==> src/rtl/trace_buf_ctrl.sv <==
// trace_buf_ctrl: retired-instruction trace buffer controller.
//   Captures qualified retire records into a DEPTH-entry circular buffer and
//   presents the oldest entry on a first-word-fall-through readout port.
// Optional feature macro: TRACE_TIMESTAMP_EN -- adds a 32-bit free-running
//   cycle counter stored with each record and shown on rd_time.
// Ports:
//   clk, rst                 clock, synchronous active-high reset
//   cfg_en                   capture enable level
//   cfg_prv_mask[3:0]        per-privilege capture enable (bit = prv)
//   cfg_trig_en, cfg_trig_pc arm on trigger PC before capturing
//   cfg_stop_full            1 = freeze when full, 0 = overwrite oldest
//   clr                      single-cycle flush pulse
//   ret_*                    retired-instruction record input
//   rd_valid/rd_ready, rd_*  readout handshake and oldest record
//   rd_time                  record timestamp (TRACE_TIMESTAMP_EN only)
//   state                    0 IDLE, 1 ARMED, 2 CAPTURE, 3 FROZEN
//   count, ovf               occupancy and sticky overflow flag
module trace_buf_ctrl #(
  parameter int unsigned DEPTH = 16
) (
  input  logic                     clk,
  input  logic                     rst,
  input  logic                     cfg_en,
  input  logic [3:0]               cfg_prv_mask,
  input  logic                     cfg_trig_en,
  input  logic [31:0]              cfg_trig_pc,
  input  logic                     cfg_stop_full,
  input  logic                     clr,
  input  logic                     ret_valid,
  input  logic [31:0]              ret_pc,
  input  logic [31:0]              ret_inst,
  input  logic [1:0]               ret_prv,
  input  logic                     ret_trap,
  output logic                     rd_valid,
  input  logic                     rd_ready,
  output logic [31:0]              rd_pc,
  output logic [31:0]              rd_inst,
  output logic [1:0]               rd_prv,
  output logic                     rd_trap,
`ifdef TRACE_TIMESTAMP_EN
  output logic [31:0]              rd_time,
`endif
  output logic [1:0]               state,
  output logic [$clog2(DEPTH):0]   count,
  output logic                     ovf
);

  localparam int unsigned AW = $clog2(DEPTH);
  localparam int unsigned CW = AW + 1;
  localparam logic [CW-1:0] FULL_CNT = CW'(DEPTH);

  typedef enum logic [1:0] {
    IDLE    = 2'd0,
    ARMED   = 2'd1,
    CAPTURE = 2'd2,
    FROZEN  = 2'd3
  } state_t;

  typedef struct packed {
`ifdef TRACE_TIMESTAMP_EN
    logic [31:0] tstamp;
`endif
    logic [31:0] pc;
    logic [31:0] inst;
    logic [1:0]  prv;
    logic        trap;
  } entry_t;

  state_t        st;
  logic [AW-1:0] wr_ptr;
  logic [AW-1:0] rd_ptr;
  logic [CW-1:0] cnt;
  logic          ovf_q;
  entry_t        mem [DEPTH];
  entry_t        wr_entry;
  entry_t        rd_entry;

  logic qual, pop, full, trig_hit, cap, push, ovwr, drop, we;

`ifdef TRACE_TIMESTAMP_EN
  logic [31:0] tstamp;

  // Free-running cycle counter; wraps naturally at 2^32.
  always_ff @(posedge clk) begin
    if (rst) tstamp <= 32'd0;
    else     tstamp <= tstamp + 32'd1;
  end
`endif

  // Write qualification and full-buffer resolution.
  always_comb begin
    qual     = ret_valid && cfg_prv_mask[ret_prv];
    pop      = (cnt != '0) && rd_ready;
    full     = (cnt == FULL_CNT);
    trig_hit = (st == ARMED) && qual && (ret_pc == cfg_trig_pc);
    cap      = ((st == CAPTURE) && qual) || trig_hit;
    // A pop in the same cycle frees a slot, so a full buffer still accepts.
    push     = cap && (!full || pop);
    ovwr     = cap && full && !pop && !cfg_stop_full;
    drop     = cap && full && !pop && cfg_stop_full;
    we       = !rst && !clr && (push || ovwr);
  end

  always_comb begin
    wr_entry      = '0;
`ifdef TRACE_TIMESTAMP_EN
    wr_entry.tstamp = tstamp;
`endif
    wr_entry.pc   = ret_pc;
    wr_entry.inst = ret_inst;
    wr_entry.prv  = ret_prv;
    wr_entry.trap = ret_trap;
  end

  // Buffer RAM: no reset, contents survive rst and clr.
  always_ff @(posedge clk) begin
    if (we) mem[wr_ptr] <= wr_entry;
  end

  // Control FSM, pointers, occupancy and overflow flag.
  always_ff @(posedge clk) begin
    if (rst) begin
      st     <= IDLE;
      wr_ptr <= '0;
      rd_ptr <= '0;
      cnt    <= '0;
      ovf_q  <= 1'b0;
    end else begin
      if (!cfg_en) begin
        st <= IDLE;
      end else if (clr) begin
        // Flush holds state, except that a frozen buffer resumes capture.
        if (st == FROZEN) st <= CAPTURE;
      end else begin
        unique case (st)
          IDLE:    st <= cfg_trig_en ? ARMED : CAPTURE;
          ARMED: begin
            if (drop)          st <= FROZEN;
            else if (trig_hit) st <= CAPTURE;
          end
          CAPTURE: if (drop) st <= FROZEN;
          FROZEN:  st <= FROZEN;
          default: st <= IDLE;
        endcase
      end

      if (clr) begin
        wr_ptr <= '0;
        rd_ptr <= '0;
        cnt    <= '0;
        ovf_q  <= 1'b0;
      end else begin
        if (push || ovwr) wr_ptr <= wr_ptr + AW'(1);
        // Overwrite retires the oldest entry by advancing the read side.
        if (pop || ovwr)  rd_ptr <= rd_ptr + AW'(1);
        if (push && !pop)      cnt <= cnt + CW'(1);
        else if (!push && pop) cnt <= cnt - CW'(1);
        if (ovwr || drop) ovf_q <= 1'b1;
      end
    end
  end

  // First-word-fall-through readout of the oldest entry.
  always_comb begin
    rd_entry = mem[rd_ptr];
    rd_valid = (cnt != '0);
    rd_pc    = rd_entry.pc;
    rd_inst  = rd_entry.inst;
    rd_prv   = rd_entry.prv;
    rd_trap  = rd_entry.trap;
`ifdef TRACE_TIMESTAMP_EN
    rd_time  = rd_entry.tstamp;
`endif
  end

  assign state = st;
  assign count = cnt;
  assign ovf   = ovf_q;

endmodule
==> config.mk <==
export PLATFORM = asap7
export DESIGN_NAME = trace_buf_ctrl
export DESIGN_NICKNAME = d
export VERILOG_FILES = /design/src/rtl/trace_buf_ctrl.sv
export SDC_FILE = /design/constraint.sdc
export NUM_CORES = 1
export LEC_CHECK = 0
export ABC_AREA = 0
export BUFFER_PORTS_ARGS = -buffer_cell BUFx4_ASAP7_75t_R
export CELL_PAD_IN_SITES_DETAIL_PLACEMENT = 1
export CELL_PAD_IN_SITES_GLOBAL_PLACEMENT = 1
export CORE_ASPECT_RATIO = 0.6
export CORE_UTILIZATION = 54
export CORNER = WC
export DETAILED_ROUTE_END_ITERATION = 10
export PLACE_DENSITY_LB_ADDON = 0.2
export SETUP_SLACK_MARGIN = 40.0
export SYNTH_ARGS = -nofsm -noshare
export SYNTH_HDL_FRONTEND = slang
export SYNTH_SLANG_ARGS = --single-unit
==> constraint.sdc <==
# times in ps, capacitances in fF
create_clock -name clk -period 2100 [get_ports clk]
set_input_delay 525 -clock clk [delete_from_list [all_inputs] [get_ports clk]]
set_output_delay 525 -clock clk [all_outputs]
set_load 2 [all_outputs]
# Word level (Yosys, flattened, before mapping)
# Memory sizes are Yosys's and may differ from the RTL's. A register that Yosys moved wholly into a read port is not among the register bits.
# Index checks and enable logic that the tools add are counted.
[word_totals]
regBits = 16
ram_bits = 1072
input_bits = 111
out_inout_bits = 76
word_cells = 66
mem_count = 1
[classes]
add_sub_neg = 4
order_cmp = 1
n_eq_ne = 8
mux = 15
bitwise_logic = 1
reduce_logical = 31
[memory_table]
columns = ["memory", "words", "word_bits", "read_ports", "rd_clocked_by_memory_dff", "write_ports", "line_no", "rtl"]
rows = [
  ["mem", 16, 67, 1, 1, 1, "74", "entry_t mem [DEPTH];"],
]
[ops]
columns = ["op", "count"]
rows = [
  ["== test 32 bit", 1],
  ["logical AND 1 bit", 14],
  ["2-to-1 mux 2 bit", 6],
  ["2-to-1 mux 5 bit", 2],
  ["adder 4 x 1 -> 4 bit (second input constant)", 2],
  ["2-to-1 mux 4 bit", 2],
  ["case mux 2 bit (4 select lines)", 1],
  ["zero test 1 bit", 6],
  ["adder 5 x 1 -> 5 bit (second input constant)", 1],
  ["== test 5 bit (second input constant)", 1],
  ["logical OR 1 bit", 5],
  ["nonzero test 5 bit", 1],
  ["subtractor 5 x 1 -> 5 bit (second input constant)", 1],
  ["== test 2 bit (second input constant)", 2],
  ["!= test 4 bit (second input constant)", 1],
  ["OR reduction 2 bit", 2],
  ["< comparator 2 x 3 -> 1 bit (second input constant)", 1],
  ["2-to-1 mux 1 bit", 3],
  ["!= test 3 bit (second input constant)", 1],
  ["AND reduction 3 bit", 1],
  ["binary-select mux 1 bit (select 2 bit)", 1],
  ["== test 2 x 1 -> 1 bit (second input constant)", 1],
  ["zero test 2 bit", 1],
  ["!= test 2 x 1 -> 1 bit (second input constant)", 1],
  ["2 further kinds", 2],
]

# Longest topological paths before layout
# Gate-level depths: netlist of the first run.
[logic_depth]
ltp_word = 13
ltp_mapped = 13
depth_no_buf = 11

# Least setup slack after synthesis of the first run
# No wires, ideal clock.
[synth_path]
path_type = "input port to flip-flop"
from = "input port ret_pc[24]"
to = "register cnt[2], in the netlist count[2]"
setup_ps = 27.6
arrival_ps = 1148.2
t_required_ps = 2072.4
setup_slack_ps = 924.3
cell_stages = 12
path_buffers = 2
cell_sequence = "BUFx3 XOR2x2 OR4x1 OR5x1 OR4x1 OR5x1 NAND2x1 FAx1 FAx1 INVx1 OA211x2 BUFx2"
[synth_via]
elab_chain_len = 7
word_cells_on_any_way = 9
cone_classes = "eq/ne (1); mux (1); reduce/logical (7)"
[synth_rtl]
columns = ["element", "line_no", "rtl"]
rows = [
  ["start: declaration", "30", "input logic [31:0] ret_pc,"],
  ["== test 32 bit (*)", "95", "trig_hit = (st == ARMED) && qual && (ret_pc == cfg_trig_pc);"],
  ["logical AND 1 bit (*)", "95", ""],
  ["logical OR 1 bit (*)", "96", "cap = ((st == CAPTURE) && qual) || trig_hit;"],
  ["logical AND 1 bit (*)", "98", "push = cap && (!full || pop);"],
  ["zero test 1 bit", "157", "else if (!push && pop) cnt <= cnt - CW'(1);"],
  ["logical AND 1 bit", "157", ""],
  ["nonzero test 2 bit (no source line)", "--", ""],
  ["end signal: assignment", "156", "if (push && !pop) cnt <= cnt + CW'(1);"],
  ["end signal: assignment", "157", ""],
  ["end: declaration", "72", "logic [CW-1:0] cnt;"],
]
# Mark *: on every way between the ends. The rest lies on a longest branch, timed or not.
# A chain may end at the register's enable or synchronous reset.

# Worst setup path after layout of the first run
[layout_path]
from = "input port ret_pc[3]"
to = "memory mem[8][11] in the netlist's numbering"
[layout_via]
elab_chain_len = 10
word_cells_on_any_way = 11
cone_classes = "eq/ne (1); mux (2); reduce/logical (8)"
[layout_rtl]
columns = ["element", "line_no", "rtl"]
rows = [
  ["== test 32 bit (*)", "95", ""],
  ["logical AND 1 bit (*)", "95", ""],
  ["logical OR 1 bit (*)", "96", ""],
  ["logical AND 1 bit (3 in series)", "99", "ovwr = cap && full && !pop && !cfg_stop_full;"],
  ["logical OR 1 bit (*)", "101", "we = !rst && !clr && (push || ovwr);"],
  ["logical AND 1 bit (*)", "101", ""],
  ["2-to-1 mux 1 bit (*)", "117", "if (we) mem[wr_ptr] <= wr_entry;"],
  ["2-to-1 mux 1 bit (implied by the code) (*)", "117", ""],
  ["end: declaration", "74", ""],
]
# Marked as above.

==> results of run 1 <==
through the flow:
stage / setup slack (ps) / area [um^2]
detailed placement: 467 / 767
global placement: 476 / 767
floorplan: 924 / 795
global route: 538 / 798
finish: 531 / 798
CTS: 580 / 798
sequential cells by signal (all words and copies together) (netlist names), named ones only:
signal  cells
rd_ptr      4
ovf         1
count       5
wr_ptr      4
mem      1072
state       2
cell type report:
class / instances / area (um^2)
clock buffer: 92 / 30.0
inverter: 834 / 36.7
sequential: 1092 / 319
timing repair buffer: 279 / 28.6
fill: 9983 / 658
clock inverter: 10 / 0.860
multi-input combinational: 3855 / 375
tap: 273 / 7.96
worst max-delay path by stage:
stage,start,to,slack (ps)
after floorplan,ret_pc[24],count[2]$_SDFFE_PP0P_,924
after global placement,ret_pc[3],mem[2][29]$_DFFE_PP_,476
after detailed placement,ret_pc[3],mem[8][17]$_DFFE_PP_,467
after CTS,register,rd_pc[9],580
after global routing,register,rd_pc[9],538
final,ret_pc[3],mem[8][11]$_DFFE_PP_,531
cells in the mapped netlist, types with 4 or more instances:
cell	n	share of area [%]
BUFx12f	72	2.4
NAND2x1	537	5.9
AND2x2	16	0.18
XNOR2x2	4	0.081
AOI21x1	249	3.7
OA211x2	475	7.0
NOR2x1	92	1.0
AND3x1	188	2.1
OR2x2	5	0.055
OR3x1	770	8.5
AO21x1	566	6.2
AND4x1	4	0.051
AO22x1	10	0.17
OA21x2	873	11
BUFx4f	20	0.29
BUFx6f	36	0.66
BUFx3	34	0.37
INVx1	834	4.6
DFFHQNx1	1092	40
OAI22x1	7	0.13
OR5x1	4	0.059
OR4x1	18	0.23
XOR2x2	15	0.30
BUFx2	490	4.5
NOR2x2	10	0.18
logic make-up after synthesis:
logic type	Yosys count	synth area share (%)
AO/OA/AOI/OAI	2187	28.5
adder cells (fa/ha/maj)	2	0.0513
AND/OR/NAND/NOR	1647	18.3
buffers and inverters	1486	12.8
flip-flops	1092	40.0
XOR/XNOR	19	0.383
worst register-to-register path: stages (launching register included):
cell	delay (ps)
DFFHQNx1	91
INVx1	27
NAND2x1	70
OR5x1	66
OR4x1	55
OR3x1	80
AO21x2	123
BUFx5	141
BUFx5	171
BUFx2	217
OR3x1	81
OA21x2	32
metal layers:
layer | wire length (um) | part of all wire [%]
M4 | 3320 | 15
M5 | 401 | 1.8
M3 | 10200 | 45
M6 | 2 | 0.0089
M2 | 8650 | 38
M7 | 5 | 0.022
where the power goes:
group | total [mW] | switching (mW) | internal (mW) | leakage (nW)
clock network | 0.423 | 0.172 | 0.250 | 672
registers | 0.520 | 0.00850 | 0.508 | 3080
logic | 0.124 | 0.0522 | 0.0648 | 7280
total | 1.07 | 0.233 | 0.823 | 11000
==> results.json, run 1 <==
{
  "r2r_slack_ps": 914,
  "hold_class": "reg -> reg",
  "r2r_cells": 11,
  "layout_common_cells": "DFFHQNx1 (1088), OA21x2 (873), INVx1 (830)",
  "cp.required_ps": 2216,
  "maxSlewHeadroom_pct": 0.437,
  "wl_per_cell_um": 3.51,
  "place_congestion": 0.568,
  "grt_pass1_wl_um": 32300,
  "crit-reg2reg-launch": "state[0]$_SDFFE_PP0P_",
  "cellLeakagePower_nw": 11000,
  "outcome": "completed",
  "worstMarginPinSlew_ps": 319,
  "crit_path_max_incr_delay_ps": 141,
  "crit_arrival_ps": 1685,
  "io_buffers": 186,
  "m3_usage_pct": 30.8,
  "clk_latency_ps": 135,
  "place_hpwl_um": 12100,
  "power_mw": 1.07,
  "layout-drive-gt1-share_pct": 29.1,
  "finalSetupViolations": 0,
  "ir_drop_mv": 0.829,
  "hold_slack_ps": 97.0,
  "skew_ps": 16.6,
  "cp_slowest_cell": "BUFx2",
  "slew_viol_final": 0,
  "hold_end": "mem[13][43]$_DFFE_PP_",
  "stdcell_count": 6435,
  "routed_wl_um": 22600,
  "final_common_cell": "DFFHQNx1",
  "cts_setup_buffers": 0,
  "die_w_um": 51.5,
  "grtUsagem2_pct": 40.8,
  "dp_cells": 6333,
  "fmax_mhz": 637,
  "use_m4_pct": 4.39,
  "cts_sinks": 1092,
  "post-route-util_pct": 54.8,
  "drc_errors": 0,
  "final_antenna_net_count": 0,
  "critPathCaptureType": "register",
  "syn_to_final_growth_pct": 0.325,
  "fin_crit_sh_pct": 74.7,
  "cts_buffers": 55,
  "worstPathCellList": "BUFx4, INVx1, OAI22x1, OR5x1, OR4x1, OR3x1, AO21x2, BUFx5, BUFx5, BUFx2, OR3x1, OA21x2",
  "synth_flop_cell": "DFFHQNx1",
  "worstSetupStartpointType": "primary input",
  "first_global_vias": 52200,
  "fp.dieArea_um2": 1640,
  "synthArstFlopShare_pct": 0,
  "syn_inst": 6433,
  "synth_seq_area_share_pct": 40.0,
  "worst-path-stages": 12,
  "grt_overflow": 0,
  "hold_depth": 2,
  "h-tree-depth": 2,
  "ctsHoldBuffers": 0,
  "rows": 109,
  "cts_buffer_depth": 3,
  "io_pins": 187,
  "synth_area_um2": 795,
  "num_vias": 59900,
  "die_height_um": 31.7,
  "drt-initial-drc-count": 1496,
  "clk_pin_slew_worst_paths_ps": 24,
  "ys_types": 34,
  "setup_tns_ps": 0,
  "dr.pass1.iters": 5,
  "min-delay-start": "mem[13][43]$_DFFE_PP_",
  "path_delay_family": "buffers and inverters",
  "crit_type": "in -> reg",
  "rsz0062_at_grt": "no",
  "cts_tree": "done",
  "nNetsFinal": 6230,
  "busiest_layer": "M2",
  "maxCapViolCount": 0,
  "cp_max_fo": 101,
  "finalHoldViolations": 0,
  "grt_max_degree": 102,
  "syn_nets": 6546,
  "min_period_ps": 1569,
  "timing.rr.end": "mem[8][11]$_DFFE_PP_",
  "ys_ff_latch": 1092,
  "start_util_pct": 54.6,
  "core_area_um2": 1460,
  "yosys_warnings": 1,
  "cp_num_buf_inv": 5,
  "cts_root_buf": "BUFx16f",
  "track_usage_pct": 16.0,
  "via_per_inst": 9.31,
  "p_per_area_nw_per_um2": 1340,
  "syn_avg_cell_area_um2": 0.124,
  "diodes": 0,
  "cts_resized": 0
}
(Power assumes the default switching activity.)
==> run 2: changes to the inputs <==
Settings changed: CORE_UTILIZATION 54 to 45.
Clock period 2100 ps to 1367 ps, I/O delays scaled along.
==> run 2 against run 1 <==
Non-clock buffer count grew 23. Count of clock-buffer cells in the layout shrank 5. Critical path depth shrank 5. Critical endpoint is now rd_pc[26].
==> results.json, run 2 (synthesized netlist as in run 1, its figures left out) <==
{
  "dp_slack_ps": 114,
  "r2r_slack_ps": 428,
  "crit_type": "reg -> out",
  "cts_setup_buffers": 0,
  "slew_viol_final": 0,
  "rsz0062_at_grt": "no",
  "layout_common_cells": "DFFHQNx1 (1088), OA21x2 (873), INVx1 (830)",
  "fmax_mhz": 821,
  "fp.dieArea_um2": 1940,
  "setup_tns_ps": 0,
  "cp_max_fo": 66,
  "grt_pass1_wl_um": 33400,
  "h-tree-depth": 2,
  "maxSlewHeadroom_pct": 4.24,
  "cts_buffer_depth": 3,
  "cp_slowest_cell": "DFFHQNx3",
  "cts_tree": "done",
  "layout-drive-gt1-share_pct": 29.3,
  "io_buffers": 186,
  "clk_latency_ps": 142,
  "crit_arrival_ps": 876,
  "grt_max_degree": 105,
  "hold_slack_ps": 97.2,
  "first_global_vias": 51900,
  "worstPathCellList": "INVx4, BUFx5, OA211x2, OR3x1, OA211x2, AO21x1, BUFx4",
  "core_area_um2": 1760,
  "final_area_um2": 805,
  "num_vias": 59900,
  "place_hpwl_um": 12900,
  "largest_reg_flops": 1072,
  "cts_root_buf": "BUFx16f",
  "die_height_um": 34.6,
  "nNetsFinal": 6255,
  "clk_pin_slew_worst_paths_ps": 23,
  "maxCapViolCount": 0,
  "io_pins": 187,
  "final_antenna_net_count": 0,
  "p_per_area_nw_per_um2": 2050,
  "syn_to_final_growth_pct": 1.29,
  "cp_common_cell": "OA211x2",
  "regMostFlops": "mem",
  "wl_per_cell_um": 3.59,
  "finalHoldViolations": 0,
  "final_common_cell": "DFFHQNx1",
  "crit_path_max_incr_delay_ps": 186,
  "track_usage_pct": 14.0,
  "worstMarginPinSlew_ps": 306,
  "start_util_pct": 45.3,
  "worstSetupStartpointType": "register",
  "die_w_um": 56.3,
  "routed_wl_um": 23500,
  "hold_class": "reg -> reg",
  "cts_sinks": 1092,
  "rows": 120,
  "grt_overflow": 0,
  "ctsHoldBuffers": 0,
  "diodes": 0,
  "dr.pass1.iters": 4,
  "via_per_inst": 9.15,
  "cts_resized": 0,
  "cellLeakagePower_nw": 11200,
  "drc_errors": 0,
  "critPathCaptureType": "output port",
  "skew_ps": 18.5,
  "final.setup.worst_slack_ps": 150,
  "cp.required_ps": 1025,
  "dpl-instance-area_um2": 773,
  "drt-initial-drc-count": 1307,
  "place_congestion": 0.567,
  "min_period_ps": 1217,
  "outcome": "completed",
  "cts_buffers": 57,
  "finalSetupViolations": 0,
  "fin_crit_sh_pct": 89.1,
  "ir_drop_mv": 1.32
}
run 2: cell count changes in the layout (fill, tap and decap cells not counted), sizes merged:
cell	before	now
INV	844	848
CKINVDC	0	2
BUF	371	389
run 2: metal layers:
layer,wire [um],GRT usage [%],vias up
M1,-,-,21000
M2,9910,37.3,34500
M3,10300,26.2,4119
M4,2870,3.36,346
M5,376,1.59,9
M6,18,0.0596,0
M7,0,0,-
run 2: report_power, final:
group	switching, mW	internal [mW]
registers	0.0129	0.781
logic	0.0808	0.0997
clock network	0.274	0.396
run 2: final timing paths:
check	cells after the start	endpoint	startpoint
setup / recovery	7	rd_pc[26]	register
hold / removal	2	mem[5][24]$_DFFE_PP_	mem[5][24]$_DFFE_PP_
setup reg to reg	10	mem[7][5]$_DFFE_PP_	state[0]$_SDFFE_PP0P_
hold reg to reg	2	mem[5][24]$_DFFE_PP_	mem[5][24]$_DFFE_PP_
run 2: final cells by class:
class	instances	area [um^2]
clock buffer	87	30.5
timing repair buffer	302	32.3
clock inverter	16	1.79
fill	11200	951
inverter	834	36.7
multi-input combinational	3855	375
tap	362	10.6
sequential	1092	319
run 2: through the flow:
stage | util, % | power, mW | cells
after detailed placement | 44.0 | 1.01 | 6444
final | 45.9 | 1.66 | 6548
after floorplan | - | 0.967 | 6433
after CTS | 45.8 | 1.66 | 6547
after global placement | 44.0 | 1.01 | 6444
after global routing | 45.9 | 1.69 | 6548
run 2: critical path, delay by kind of cell (launching register included):
family | cells | cell delay (ps)
compound gates | 3 | 172
buf+inv | 3 | 300
flops | 1 | 186
simple gates | 1 | 45
